$ cat src/rtl/stream_array_mp_if.sv
// Handshake bundle for stream_array_mp: one write stream, RD_PORTS read-address
// streams with matching read-data streams, plus the clear control and occupancy count.
interface stream_array_mp_if #(
  parameter int DATA_N   = 32,
  parameter int ADDR_N   = 4,
  parameter int RD_PORTS = 2
);
  logic                       clr;
  logic [ADDR_N-1:0]          wr_addr;
  logic [DATA_N-1:0]          wr_data;
  logic                       wr_valid;
  logic                       wr_ready;
  logic [RD_PORTS*ADDR_N-1:0] rd_addr;
  logic [RD_PORTS-1:0]        rd_addr_valid;
  logic [RD_PORTS-1:0]        rd_addr_ready;
  logic [RD_PORTS*DATA_N-1:0] rd_data;
  logic [RD_PORTS-1:0]        rd_written;
  logic [RD_PORTS-1:0]        rd_data_valid;
  logic [RD_PORTS-1:0]        rd_data_ready;
  logic [ADDR_N:0]            written_count;

  modport master (
    output clr, wr_addr, wr_data, wr_valid, rd_addr, rd_addr_valid, rd_data_ready,
    input  wr_ready, rd_addr_ready, rd_data, rd_written, rd_data_valid, written_count
  );

  modport slave (
    input  clr, wr_addr, wr_data, wr_valid, rd_addr, rd_addr_valid, rd_data_ready,
    output wr_ready, rd_addr_ready, rd_data, rd_written, rd_data_valid, written_count
  );
endinterface

$ cat src/rtl/stream_array_mp.sv
// Multi-read-port stream array with per-entry written flags, write-first forwarding
// and an optional blocking mode that holds a read until its entry has been written.
module stream_array_mp #(
  parameter int DATA_N   = 32,
  parameter int ADDR_N   = 4,
  parameter int DEPTH    = 16,
  parameter int RD_PORTS = 2,
  parameter int BLOCKING = 0
) (
  input logic              clk,
  input logic              nrst,
  stream_array_mp_if.slave bus
);
  localparam logic [ADDR_N:0] DEPTH_W = (ADDR_N+1)'(DEPTH);
  localparam logic [ADDR_N:0] ONE_W   = (ADDR_N+1)'(1);

  logic [DATA_N-1:0] mem [DEPTH];
  logic [DEPTH-1:0]  flag;
  logic [ADDR_N:0]   count;

  logic wr_fire;
  logic wr_hit;
  logic wr_new;

  // Writes beyond DEPTH are accepted by the handshake but touch no state.
  assign bus.wr_ready      = !bus.clr;
  assign wr_fire           = bus.wr_valid & !bus.clr;
  assign wr_hit            = wr_fire & ({1'b0, bus.wr_addr} < DEPTH_W);
  assign wr_new            = wr_hit & !flag[bus.wr_addr];
  assign bus.written_count = count;

  // NOTE: the storage array has no reset; the flags alone say which entries hold data.
  always_ff @(posedge clk) begin
    if (wr_hit) mem[bus.wr_addr] <= bus.wr_data;
  end

  // NOTE: all registered state uses <= so every block samples pre-edge values.
  always_ff @(posedge clk or negedge nrst) begin
    if (!nrst) begin
      flag  <= '0;
      count <= '0;
    end else if (bus.clr) begin
      flag  <= '0;
      count <= '0;
    end else if (wr_hit) begin
      flag[bus.wr_addr] <= 1'b1;
      if (wr_new) count <= count + ONE_W;
    end
  end

  for (genvar p = 0; p < RD_PORTS; p++) begin : g_port
    logic [ADDR_N-1:0] addr;
    logic              in_range;
    logic              fwd;
    logic              hit;
    logic              base_ready;
    logic              addr_ready;
    logic              accept;
    logic [DATA_N-1:0] data_q;
    logic              valid_q;
    logic              written_q;

    assign addr       = bus.rd_addr[p*ADDR_N +: ADDR_N];
    assign in_range   = {1'b0, addr} < DEPTH_W;
    assign fwd        = wr_hit & (bus.wr_addr == addr);
    assign hit        = in_range & (flag[addr] | fwd);
    assign base_ready = !valid_q | bus.rd_data_ready[p];
    // Out-of-range addresses bypass the blocking stall so they can never deadlock.
    assign addr_ready = (BLOCKING != 0) ? (base_ready & (hit | !in_range)) : base_ready;
    assign accept     = bus.rd_addr_valid[p] & addr_ready;

    always_ff @(posedge clk or negedge nrst) begin
      if (!nrst) begin
        valid_q   <= 1'b0;
        written_q <= 1'b0;
        data_q    <= '0;
      end else if (accept) begin
        valid_q   <= 1'b1;
        written_q <= hit;
        data_q    <= !hit ? '0 : (fwd ? bus.wr_data : mem[addr]);
      end else if (bus.rd_data_ready[p]) begin
        valid_q   <= 1'b0;
      end
    end

    assign bus.rd_addr_ready[p]               = addr_ready;
    assign bus.rd_data_valid[p]               = valid_q;
    assign bus.rd_written[p]                  = written_q;
    assign bus.rd_data[p*DATA_N +: DATA_N]    = data_q;
  end
endmodule

$ cat src/flat_wrapper.sv
// flat-port wrapper written by rule: the top's interface ports become plain ports
module stream_array_mp_flat 
#(
  parameter int DATA_N   = 32,
  parameter int ADDR_N   = 4,
  parameter int DEPTH    = 16,
  parameter int RD_PORTS = 2,
  parameter int BLOCKING = 0
)
  (clk, nrst, bus_clr, bus_wr_addr, bus_wr_data, bus_wr_valid, bus_rd_addr, bus_rd_addr_valid, bus_rd_data_ready, bus_wr_ready, bus_rd_addr_ready, bus_rd_data, bus_rd_written, bus_rd_data_valid, bus_written_count);
  stream_array_mp_if #(.DATA_N(DATA_N), .ADDR_N(ADDR_N), .RD_PORTS(RD_PORTS)) bus_i ();
  input logic clk;
  input logic nrst;
  input wire logic [$bits(bus_i.clr)-1:0] bus_clr;
  input wire logic [$bits(bus_i.wr_addr)-1:0] bus_wr_addr;
  input wire logic [$bits(bus_i.wr_data)-1:0] bus_wr_data;
  input wire logic [$bits(bus_i.wr_valid)-1:0] bus_wr_valid;
  input wire logic [$bits(bus_i.rd_addr)-1:0] bus_rd_addr;
  input wire logic [$bits(bus_i.rd_addr_valid)-1:0] bus_rd_addr_valid;
  input wire logic [$bits(bus_i.rd_data_ready)-1:0] bus_rd_data_ready;
  output wire logic [$bits(bus_i.wr_ready)-1:0] bus_wr_ready;
  output wire logic [$bits(bus_i.rd_addr_ready)-1:0] bus_rd_addr_ready;
  output wire logic [$bits(bus_i.rd_data)-1:0] bus_rd_data;
  output wire logic [$bits(bus_i.rd_written)-1:0] bus_rd_written;
  output wire logic [$bits(bus_i.rd_data_valid)-1:0] bus_rd_data_valid;
  output wire logic [$bits(bus_i.written_count)-1:0] bus_written_count;
  assign bus_i.clr = bus_clr;
  assign bus_i.wr_addr = bus_wr_addr;
  assign bus_i.wr_data = bus_wr_data;
  assign bus_i.wr_valid = bus_wr_valid;
  assign bus_i.rd_addr = bus_rd_addr;
  assign bus_i.rd_addr_valid = bus_rd_addr_valid;
  assign bus_i.rd_data_ready = bus_rd_data_ready;
  assign bus_wr_ready = bus_i.wr_ready;
  assign bus_rd_addr_ready = bus_i.rd_addr_ready;
  assign bus_rd_data = bus_i.rd_data;
  assign bus_rd_written = bus_i.rd_written;
  assign bus_rd_data_valid = bus_i.rd_data_valid;
  assign bus_written_count = bus_i.written_count;
  stream_array_mp #(.DATA_N(DATA_N), .ADDR_N(ADDR_N), .DEPTH(DEPTH), .RD_PORTS(RD_PORTS), .BLOCKING(BLOCKING)) u_core (.clk(clk), .nrst(nrst), .bus(bus_i));
endmodule
$ cat config.mk
export PLATFORM = ihp-sg13g2
export DESIGN_NAME = stream_array_mp_flat
export DESIGN_NICKNAME = d
export VERILOG_FILES = /design/src/rtl/stream_array_mp_if.sv /design/src/rtl/stream_array_mp.sv /design/src/flat_wrapper.sv
export SDC_FILE = /design/constraint.sdc
export NUM_CORES = 1
export LEC_CHECK = 0
export BUFFER_PORTS_ARGS = -buffer_cell sg13g2_buf_1
export CORE_MARGIN = 17
export CORE_UTILIZATION = 45
export DETAILED_ROUTE_END_ITERATION = 8
export PLACE_DENSITY_LB_ADDON = 0.05
export SLEW_MARGIN = 40
export SYNTH_ARGS = -nofsm -noshare
export SYNTH_HDL_FRONTEND = slang
export SYNTH_SLANG_ARGS = --single-unit
$ cat constraint.sdc
create_clock -name clk -period 1.1 [get_ports clk]
set_input_delay 0.165 -clock clk [delete_from_list [all_inputs] [get_ports clk]]
set_output_delay 0.165 -clock clk [all_outputs]
set_load 0.02 [all_outputs]
==> summary.md, run 1 <==
| Metric | Value |
|---|---|
| Status | `finished with violations` |
| Violated checks | `max-fanout violations, negative setup slack` |
| Final Hold Viols | `0` |
| Max Freq | `792 MHz` |
| Root buffer cell | `buf_16` |
| Global-route wire length before repair | `200000 µm` |
| Max-fanout violation count | `1` |
| RSZ-0062 raised after global routing | `yes` |
| Crit path from | `u_core.flag[3]` |
| FF-to-FF setup slack | `-0.16 ns` |
| Worst r2r src | `u_core.flag[3]` |
| Routed Antenna Nets | `0` |
| Total GRT Usage | `11.3%` |
| Yosys Warn Count | `1` |
| Std-Cell Core Area | `131000 µm²` |
| Peak supply drop | `31.0 mV` |
| Fin crit share | `115%` |
| Initial DRC Count | `1229` |
| Commonest register cell after synthesis | `dfrbpq_1` |
| Setup Skew | `0.00664 ns` |
| R2r endpoint | `u_core.g_port[0].data_q[16]` |
| Most common cell in the netlist | `dfrbpq_1` |
| Dominant cell type by area after synthesis | `dfrbpq_1` |
| Htree depth | `4` |
| Post-Route WL | `140000 µm` |
| Worst Path Buf+Inv | `4` |
| Top area cells in the synthesized netlist | `dfrbpq_1, mux2_1, mux4_1` |
| Tmin final | `1.26 ns` |
| CP max stage delay | `0.20 ns` |
| Least-Margin Pin Slew | `0.274 ns` |
| Routability-driven placement congestion ratio | `0.492` |
| Seq cells post-synth | `601` |
| Worst R2R Path Depth | `9` |
| Crit Path Max Fanout | `8` |
| Worst setup margin | `-0.163 ns` |
| Top delay family on crit path | `buffers and inverters` |
| Die Area | `159000 µm²` |
| CTS tree | `built` |
| Layout cell share with drive strength beyond 1 | `15.1%` |
| Endpoint type of the worst setup path | `register` |
| # rows | `95` |
| CP arrival | `1.46 ns` |
| Critical path class | `reg -> reg` |
| Die height | `398 µm` |
| Die Span X | `398 µm` |
| Non-Filler Instances | `3214` |
| Worst path slowest cell | `dfrbpq_2` |
| Latest clock arrival within the worst-skew pair | `0.34 ns` |
| Slew headroom | `89.1%` |
| Share of the synthesized area in the top cell type | `49.3%` |
| Largest net degree at the start of global routing | `17` |
| Initial Util | `45.7%` |
| Via-to-Cell Ratio | `6.54` |
| Critical path required time | `1.30 ns` |
| Post-Syn Area | `59700 µm²` |
| Setup TNS | `-6.36 ns` |
| Maximum clock path buffer count | `3` |
| CTS Sinks | `601` |
| Tap cells | `0` |
| Slew Viols, Final | `0` |
| ANT cells | `0` |
| Placed Cells | `3098` |
| Metal4 WL post-DR | `1990 µm` |
| Max cap viols | `0` |
| Initial antenna violation count | `1` |
| Distinct cells, synth | `33` |
| Hold WS | `0.0805 ns` |
| Design area | `73300 µm²` |
| Gate Count Post-Synth | `2168` |
| Leak | `4230 nW` |
| IO Pins | `128` |
| Remaining DRCs | `0` |
| Wire per inst | `43.5 µm` |
| Avg Inst Size Synth | `27.5 µm²` |
| Vias in the first global route | `22500` |
| Hpwl dp | `106000 µm` |
| Final net count | `3262` |
| Worst setup path end | `u_core.g_port[0].data_q[16]` |
| Routed Metal2 length | `72700 µm` |
| Commonest cells in the netlist | `dfrbpq_1, mux2_1, mux4_1` |
| Global route overflow | `0` |
| Via count | `21000` |
| Final core area utilization | `56.1%` |
| CTS buffer count | `93` |
| Critical Path Start Type | `register` |
| P&R area growth vs syn | `22.8%` |
| Worst path depth | `9` |
| PortBufs | `127` |
| Metal3 wire length | `65000 µm` |
| Sequential area share after synthesis | `49.3%` |
| Pwr dens | `875 nW/µm²` |
| Placed Area | `68200 µm²` |
| Final setup viols | `71` |
| TritonRoute pass-1 iters | `4` |
| Worst min path class | `in -> reg` |
| CP Cell Sequence | `buf_1 > mux4_1 > nand3b_1 > nand3_1 > nand3b_1 > buf_4 > buf_16 > buf_16 > o21ai_1` |
| Clock Pin Slew Worst Setup and Hold Paths | `0.03 ns` |
[per-stage QoR]
step / power [mW] / setup WS [ns]
finish: 64.1 / -0.163
global route: 65.9 / -0.237
CTS: 64.2 / -0.113
detailed placement: 44.4 / -0.539
global placement: 44.2 / -0.478
floorplan: 41.8 / -0.0301
[worst reg2reg max path: stages (launching register included)]
cell	delay, ns
dfrbpq_2	0.20
buf_1	0.07
mux4_1	0.18
nand3b_1	0.11
nand3_1	0.08
nand3b_1	0.11
buf_4	0.12
buf_16	0.08
buf_16	0.08
o21ai_1	0.10
[report_power, final]
part,switching [mW],internal (mW)
combinational,2.82,5.05
sequential,2.01,34.5
clock,6.83,12.9
[kinds of logic after synthesis]
logic type / count (synthesis) / share of synthesized area [%]
AOI/OAI and AO/OA: 231 / 4.29
other: 1 / 0.0122
xor gates and xnor gates: 9 / 0.219
muxes: 846 / 34.7
DFF: 601 / 49.3
buffers and inverters: 276 / 8.23
and+or+nand+nor: 204 / 3.24
[placed cells by master, fill, tap and decap left out, types with 9 or more instances in the layout]
master,Yosys,routed
a21o_1,15,15
a21oi_1,28,28
a221oi_1,53,53
a22oi_1,67,67
and2_1,130,128
buf_1,103,350
buf_16,47,158
buf_2,37,105
buf_4,32,46
buf_8,49,141
dfrbpq_1,601,589
dfrbpq_2,0,12
mux2_1,579,579
mux4_1,267,267
nor2b_1,26,24
nor3_2,7,9
o21ai_1,68,68
tiehi,1,512
[per-layer routing]
metal	track usage [%]	share of wire [%]	up-vias
Metal3	19.1	46	305
Metal5	0	0.016	-
Metal2	26.8	52	10100
Metal4	0.0553	1.4	5
Metal1	-	-	10600
[cell type report]
cell class	instances	area, µm²
multi-input combinational	1290	25300
fill	6428	57400
tie	512	3720
inverter	8	72.6
sequential	601	29500
timing repair buffer	704	10200
clock buffer	98	4450
clock inverter	1	5.44
[registers in the layout, indices dropped and copies added (netlist names)]
signal / flops
u_core.bus.written_count: 5
u_core.flag: 16
u_core.g_port.data_q: 64
u_core.g_port.valid_q: 2
u_core.g_port.written_q: 2
u_core.mem: 512
[worst min path at each step]
stage / from / endpoint / slack [ns] / cells after the start
6_report: bus_wr_data[2] / u_core.mem[13][2] / 0.08 / 2
5_1_grt: bus_wr_data[6] / u_core.mem[15][6] / 0.02 / 2
4_1_cts: bus_wr_data[2] / u_core.mem[13][2] / 0.009 / 2
3_5_place_dp: u_core.g_port[0].written_q / u_core.g_port[0].written_q / 0.29 / 2
3_3_place_gp: u_core.g_port[0].written_q / u_core.g_port[0].written_q / 0.28 / 2
2_1_floorplan: nrst / u_core.bus.written_count[0] / 0.26 / 0
[repair_timing]
action,4_1_cts,5_1_grt
pin swaps,33,18
resized for setup,61,12
endpoints found under the setup margin,86,94
hold buffers,2,0
setup buffers,17,3
hold endpoints to repair,2,0
(Power assumes the default switching activity.)
==> run 2: changes to the inputs <==
--- a/config.mk
+++ b/config.mk
@@ -6,7 +6,6 @@
 export NUM_CORES = 1
 export LEC_CHECK = 0
 export BUFFER_PORTS_ARGS = -buffer_cell sg13g2_buf_1
-export CORE_MARGIN = 17
 export CORE_UTILIZATION = 45
 export DETAILED_ROUTE_END_ITERATION = 8
 export PLACE_DENSITY_LB_ADDON = 0.05
==> run 2 against run 1 <==
  * The run still ends with max-fanout violations, negative setup slack unresolved
  * Power hardly changed
  * Critical path type unchanged
  * Wire length is 1.9% higher
  * Die area is 0.50% higher
  * Largest cell class unchanged
  * Fmax is 3.4% lower
  * Flip-flop and latch count stayed put
  * Final area is 0.48% lower
  * Global-route usage is 0.16 points higher
  * Via count is 0.52% higher
==> summary.md, run 2 (synthesis results as in run 1) <==
| Metric | Value |
|---|---|
| Status | `finished with violations` |
| Violated checks | `max-fanout violations, negative setup slack` |
| Root buffer cell | `buf_16` |
| Worst min path class | `in -> reg` |
| Global-route wire length before repair | `203000 µm` |
| Max reg flops | `512` |
| Max Freq | `765 MHz` |
| Final setup viols | `70` |
| Initial antenna violation count | `0` |
| Total GRT Usage | `11.5%` |
| Peak supply drop | `12.3 mV` |
| Max cap viols | `0` |
| # rows | `95` |
| Endpoint type of the worst setup path | `register` |
| IO Pins | `128` |
| Final net count | `3232` |
| Die Span X | `399 µm` |
| Hpwl dp | `109000 µm` |
| CTS tree | `built` |
| Setup TNS | `-7.47 ns` |
| Routed Metal2 length | `73800 µm` |
| Least-Margin Pin Slew | `0.359 ns` |
| Maximum clock path buffer count | `3` |
| FILL cells | `6496` |
| Largest reg by FF count | `u_core.mem` |
| Routability-driven placement congestion ratio | `0.489` |
| Pwr dens | `879 nW/µm²` |
| Worst path slowest cell | `nand4_1` |
| ANT cells | `0` |
| Vias in the first global route | `22800` |
| PortBufs | `127` |
| Routed Antenna Nets | `0` |
| Fin crit share | `119%` |
| CP arrival | `1.53 ns` |
| Max-fanout violation count | `1` |
| Largest net degree at the start of global routing | `17` |
| Worst Path Buf+Inv | `2` |
| Setup Skew | `0.00932 ns` |
| Via-to-Cell Ratio | `6.64` |
| Global route overflow | `0` |
| Slew Viols, Final | `0` |
| Final Hold Viols | `0` |
| Initial Util | `45.7%` |
| Slew headroom | `85.7%` |
| Post-Route WL | `142000 µm` |
| Layout cell share with drive strength beyond 1 | `14.4%` |
| Die Area | `159000 µm²` |
| Register area | `29500 µm²` |
| Htree depth | `4` |
| RSZ-0062 raised after global routing | `yes` |
| Tmin final | `1.31 ns` |
| Tap cells | `0` |
| Critical path class | `reg -> reg` |
| CP Cell Sequence | `buf_2 > mux4_1 > a22oi_1 > nand4_1 > buf_4 > nor3_2 > mux2_1` |
| Leak | `4240 nW` |
| Biggest regs | `u_core.mem: 512 flops, u_core.g_port.data_q: 64 flops, u_core.flag: 16 flops` |
| P&R area growth vs syn | `22.2%` |
| CTS Sinks | `601` |
| Most frequent cells in the layout | `dfrbpq_1, mux2_1, tiehi, buf_1, mux4_1` |
| Die height | `399 µm` |
| Via count | `21100` |
| Std-Cell Core Area | `131000 µm²` |
| Initial DRC Count | `1283` |
| Metal4 WL post-DR | `2200 µm` |
| Clock Pin Slew Worst Setup and Hold Paths | `0.03 ns` |
| TritonRoute pass-1 iters | `5` |
| Critical path required time | `1.32 ns` |
| Metal3 wire length | `66400 µm` |
| Worst setup margin | `-0.208 ns` |
| Crit Path Max Fanout | `8` |
| Most common cell after layout, fill and taps aside | `dfrbpq_1` |
| Latest clock arrival within the worst-skew pair | `0.34 ns` |
| Critical Path Start Type | `register` |
| CTS buffer count | `93` |
| Top delay family on crit path | `multiplexers` |
| Remaining DRCs | `0` |
| Wire per inst | `44.7 µm` |
| CP max stage delay | `0.20 ns` |
| Total Power | `64.1 mW` |
| Area of the multi-input gates | `25300 µm²` |
==> run 2: cell count changes in the layout (fill, tap and decap cells not counted), moves of 2 or more <==
cell / before / now
and2_2: 3 / 1
dfrbpq_1: 589 / 594
dfrbpq_2: 12 / 7
and2_1: 128 / 130
buf_16: 158 / 146
buf_1: 350 / 339
buf_8: 141 / 172
buf_4: 46 / 29
buf_2: 105 / 85
==> run 2: metrics by stage <==
stage | cells | setup WS, ns | util [%] | hold WS [ns] | area, µm²
3_5_place_dp | 3067 | -0.724 | 52.1 | 0.289 | 68100
6_report | 3184 | -0.208 | 55.8 | 0.0847 | 72900
3_3_place_gp | 3065 | -0.434 | 52.1 | 0.284 | 68100
2_1_floorplan | 2679 | -0.0301 | - | 0.262 | 63400
4_1_cts | 3175 | -0.171 | 55.7 | 0.0107 | 72800
5_1_grt | 3184 | -0.254 | 55.8 | 0.0138 | 72900
==> run 2: worst register-to-register path: cells and delay by family, from the launching register on <==
kind / cells / stage delay [ns]
mux: 2 / 0.36
simple gates: 2 / 0.30
buf+inv: 2 / 0.24
compound gates: 1 / 0.10
flops: 1 / 0.17
==> run 2: layer usage <==
metal,track usage (%),vias to the layer above,part of all wire (%)
Metal5,0,-,0
Metal4,0.147,0,1.5
Metal3,19.4,303,47
Metal2,27.1,10300,52
Metal1,-,10600,-
==> run 2: layout make-up <==
type | instances | share of cell area [%]
clock buffers | 98 | 6.10
multi-input cells | 1290 | 34.7
clock inverters | 1 | 0.00746
tie cells | 512 | 5.10
flip-flops and latches | 601 | 40.4
inverters | 8 | 0.0995
repair buffers | 674 | 13.6
==> run 2: path summary, 6_finish.rpt <==
check | cells after the start | slack (ns) | end | startpoint
hold reg to reg | 2 | 0.29 | u_core.g_port[1].written_q | u_core.g_port[1].written_q
hold / removal | 3 | 0.08 | u_core.g_port[1].valid_q | bus_rd_addr_valid[1]
setup / recovery | 7 | -0.21 | u_core.bus.written_count[4] | u_core.flag[13]
min in group asynchronous | 2 | 0.38 | u_core.g_port[1].data_q[23] | nrst
setup reg to reg | 7 | -0.21 | u_core.bus.written_count[4] | u_core.flag[13]
max in group asynchronous | 2 | 0.49 | u_core.flag[8] | nrst
==> run 2: report_power, final <==
part | switching, mW | internal (mW) | total (mW)
sequential | 1.99 | 34.5 | 36.4
combinational | 2.85 | 5.02 | 7.87
clock | 6.83 | 12.9 | 19.8
total | 11.7 | 52.4 | 64.1
==> run 2: repair_timing <==
item,4_1_cts,5_1_grt
hold buffers,1,0
pin swaps,42,20
endpoints found under the setup margin,68,93
endpoints found under the hold margin,1,0
setup buffers,9,12
gates resized for setup,21,12
==> run 3: changes to the inputs <==
--- a/config.mk
+++ b/config.mk
@@ -9,6 +9,7 @@
 export CORE_UTILIZATION = 45
 export DETAILED_ROUTE_END_ITERATION = 8
 export PLACE_DENSITY_LB_ADDON = 0.05
+export REMOVE_ABC_BUFFERS = 1
 export SLEW_MARGIN = 40
 export SYNTH_ARGS = -nofsm -noshare
 export SYNTH_HDL_FRONTEND = slang
==> run 3 against run 2 <==
  * The run still ends with max-fanout violations, negative setup slack unresolved
  * Final area decreased by 0.52%
  * Critical path depth grew 1
  * Sequential power is essentially flat
  * Global-route usage decreased by 0.25 points
  * Critical endpoint is now u_core.bus.written_count[3]
  * Sequential share of layout area up 0.21 points
  * Largest cell class unchanged
  * Critical path type unchanged
  * Power shrank 0.10%
  * Clock power barely moved
==> summary.md, run 3 (synthesis results as in run 1) <==
| Metric | Value |
|---|---|
| Worst setup margin | `-0.229 ns` |
| Crit Path Max Fanout | `6` |
| CP arrival | `1.54 ns` |
| Largest reg by FF count | `u_core.mem` |
| Flop pwr share | `57.0%` |
| Post-Route WL | `139000 µm` |
| Max cap viols | `0` |
| Metal4 WL post-DR | `2760 µm` |
| Most frequent cells in the layout | `dfrbpq_1, mux2_1, tiehi, buf_1, mux4_1` |
| Max Freq | `752 MHz` |
| Worst r2r src | `u_core.flag[8]` |
| Tap cells | `0` |
| Status | `finished with violations` |
| Pwr dens | `883 nW/µm²` |
| Maximum clock path buffer count | `3` |
| Least-Margin Pin Slew | `0.273 ns` |
| Via count | `21100` |
| Clock power frac | `30.9%` |
| Die Area | `159000 µm²` |
| FF-to-FF setup slack | `-0.23 ns` |
| Leak | `4240 nW` |
| Final net count | `3232` |
| Most common cell after layout, fill and taps aside | `dfrbpq_1` |
| Latest clock arrival within the worst-skew pair | `0.34 ns` |
| Worst setup path end | `u_core.bus.written_count[3]` |
| Layout cell share with drive strength beyond 1 | `14.5%` |
| Final core area utilization | `55.5%` |
| Combinational power share | `12.1%` |
| Design area | `72500 µm²` |
| Largest net degree at the start of global routing | `17` |
| Worst min path class | `in -> reg` |
| Htree depth | `4` |
| Non-Filler Instances | `3184` |
| Final setup viols | `70` |
| Hold Startpoint | `bus_rd_addr_valid[0]` |
| Critical Path Start Type | `register` |
| Hpwl dp | `108000 µm` |
| Critical path class | `reg -> reg` |
| Place WS | `-0.643 ns` |
| P&R area growth vs syn | `21.6%` |
| Biggest regs | `u_core.mem: 512 flops, u_core.g_port.data_q: 64 flops, u_core.flag: 16 flops` |
| Critical path required time | `1.31 ns` |
| Routed Metal2 length | `71000 µm` |
| Crit path from | `u_core.flag[8]` |
| Routability-driven placement congestion ratio | `0.489` |
| Initial Util | `45.7%` |
| # rows | `95` |
| Total Power | `64.0 mW` |
| Slew Viols, Final | `0` |
| Clock Pin Slew Worst Setup and Hold Paths | `0.02 ns` |
| Initial antenna violation count | `0` |
| Root buffer cell | `buf_16` |
| Endpoint type of the worst setup path | `register` |
| Internal Pwr Total | `52.4 mW` |
| Sw frac | `18.2%` |
| Top sig layer | `Metal5` |
| Wire per inst | `43.6 µm` |
| RSZ-0062 raised after global routing | `yes` |
| CTS tree | `built` |
| Worst hold stages | `3` |
| Via-to-Cell Ratio | `6.62` |
| Hold WS | `0.0646 ns` |
| IO Pins | `128` |
| PortBufs | `127` |
| Std-Cell Core Area | `131000 µm²` |
| Remaining DRCs | `0` |
| Vias in the first global route | `22800` |
| Tmin final | `1.33 ns` |
| Max-fanout violation count | `1` |
| Final Hold Viols | `0` |
| ANT cells | `0` |
| P_sw | `11.6 mW` |
| CTS buffer count | `93` |
| Initial DRC Count | `1152` |
| TritonRoute pass-1 iters | `5` |
| Setup Skew | `0.00872 ns` |
| Fin crit share | `121%` |
| Max reg flops | `512` |
| Die Span X | `399 µm` |
| CTS Sinks | `601` |
| Slew headroom | `89.1%` |
| Die height | `399 µm` |
| Placed Area | `67600 µm²` |
| R2r endpoint | `u_core.bus.written_count[3]` |
| Worst R2R Path Depth | `8` |
| Setup TNS | `-8.62 ns` |
| Global route overflow | `0` |
| Routed Antenna Nets | `0` |
| Total GRT Usage | `11.2%` |
| Global-route wire length before repair | `199000 µm` |
| Peak supply drop | `14.0 mV` |
| Placed Cells | `3074` |
| Metal3 wire length | `65100 µm` |
| Violated checks | `max-fanout violations, negative setup slack` |
-- run 3: cell types whose count changed in the layout (fill, tap and decap cells not counted), sizes merged --
cell / previous run / this run
buf: 771 / 772
dlygate4sd3: 1 / 0
-- run 3: power groups by stage --
stage | clock network (mW) | registers [mW] | logic [mW]
after floorplan | 0 | 35.8 | 5.13
after global placement | 0 | 36.6 | 7.57
after detailed placement | 0 | 36.7 | 7.68
after CTS | 19.9 | 36.5 | 7.77
after global routing | 20.7 | 36.8 | 8.35
final | 19.8 | 36.5 | 7.78
-- run 3: worst max-delay path, cell delays in order (launching register included) --
cell,delay (ns)
dfrbpq_1,0.20
buf_1,0.09
mux4_1,0.21
nand2_1,0.06
nand4_1,0.20
buf_4,0.15
buf_1,0.08
or3_1,0.14
a21oi_2,0.07
-- run 3: area by class of cell --
class,instances,area [µm²]
clock inverters,1,5.44
repair buffers,674,9510
tie cells,512,3720
fillers,6557,58100
multi-input cells,1290,25300
inverters,8,72.6
clock buffers,98,4450
flip-flops and latches,601,29500
-- run 3: what timing repair did --
item	4_1_cts	5_1_grt
resized for setup	37	10
hold buffers	0	0
setup buffers	8	3
setup endpoints to repair	69	75
pin swaps	10	12
-- run 3: worst min-delay path by stage --
stage | end | slack (ns)
floorplan | u_core.bus.written_count[1] | 0.22
detailed placement | u_core.mem[6][14] | 0.32
finish | u_core.g_port[0].valid_q | 0.06
CTS | u_core.g_port[0].valid_q | 0.004
global route | u_core.mem[8][24] | 0.02
global placement | u_core.bus.written_count[3] | 0.31
-- run 3: layer usage --
metal	up-vias	track usage, %
Metal5	-	0
Metal4	2	0.0551
Metal3	402	19.2
Metal2	10100	26.3
Metal1	10600	-
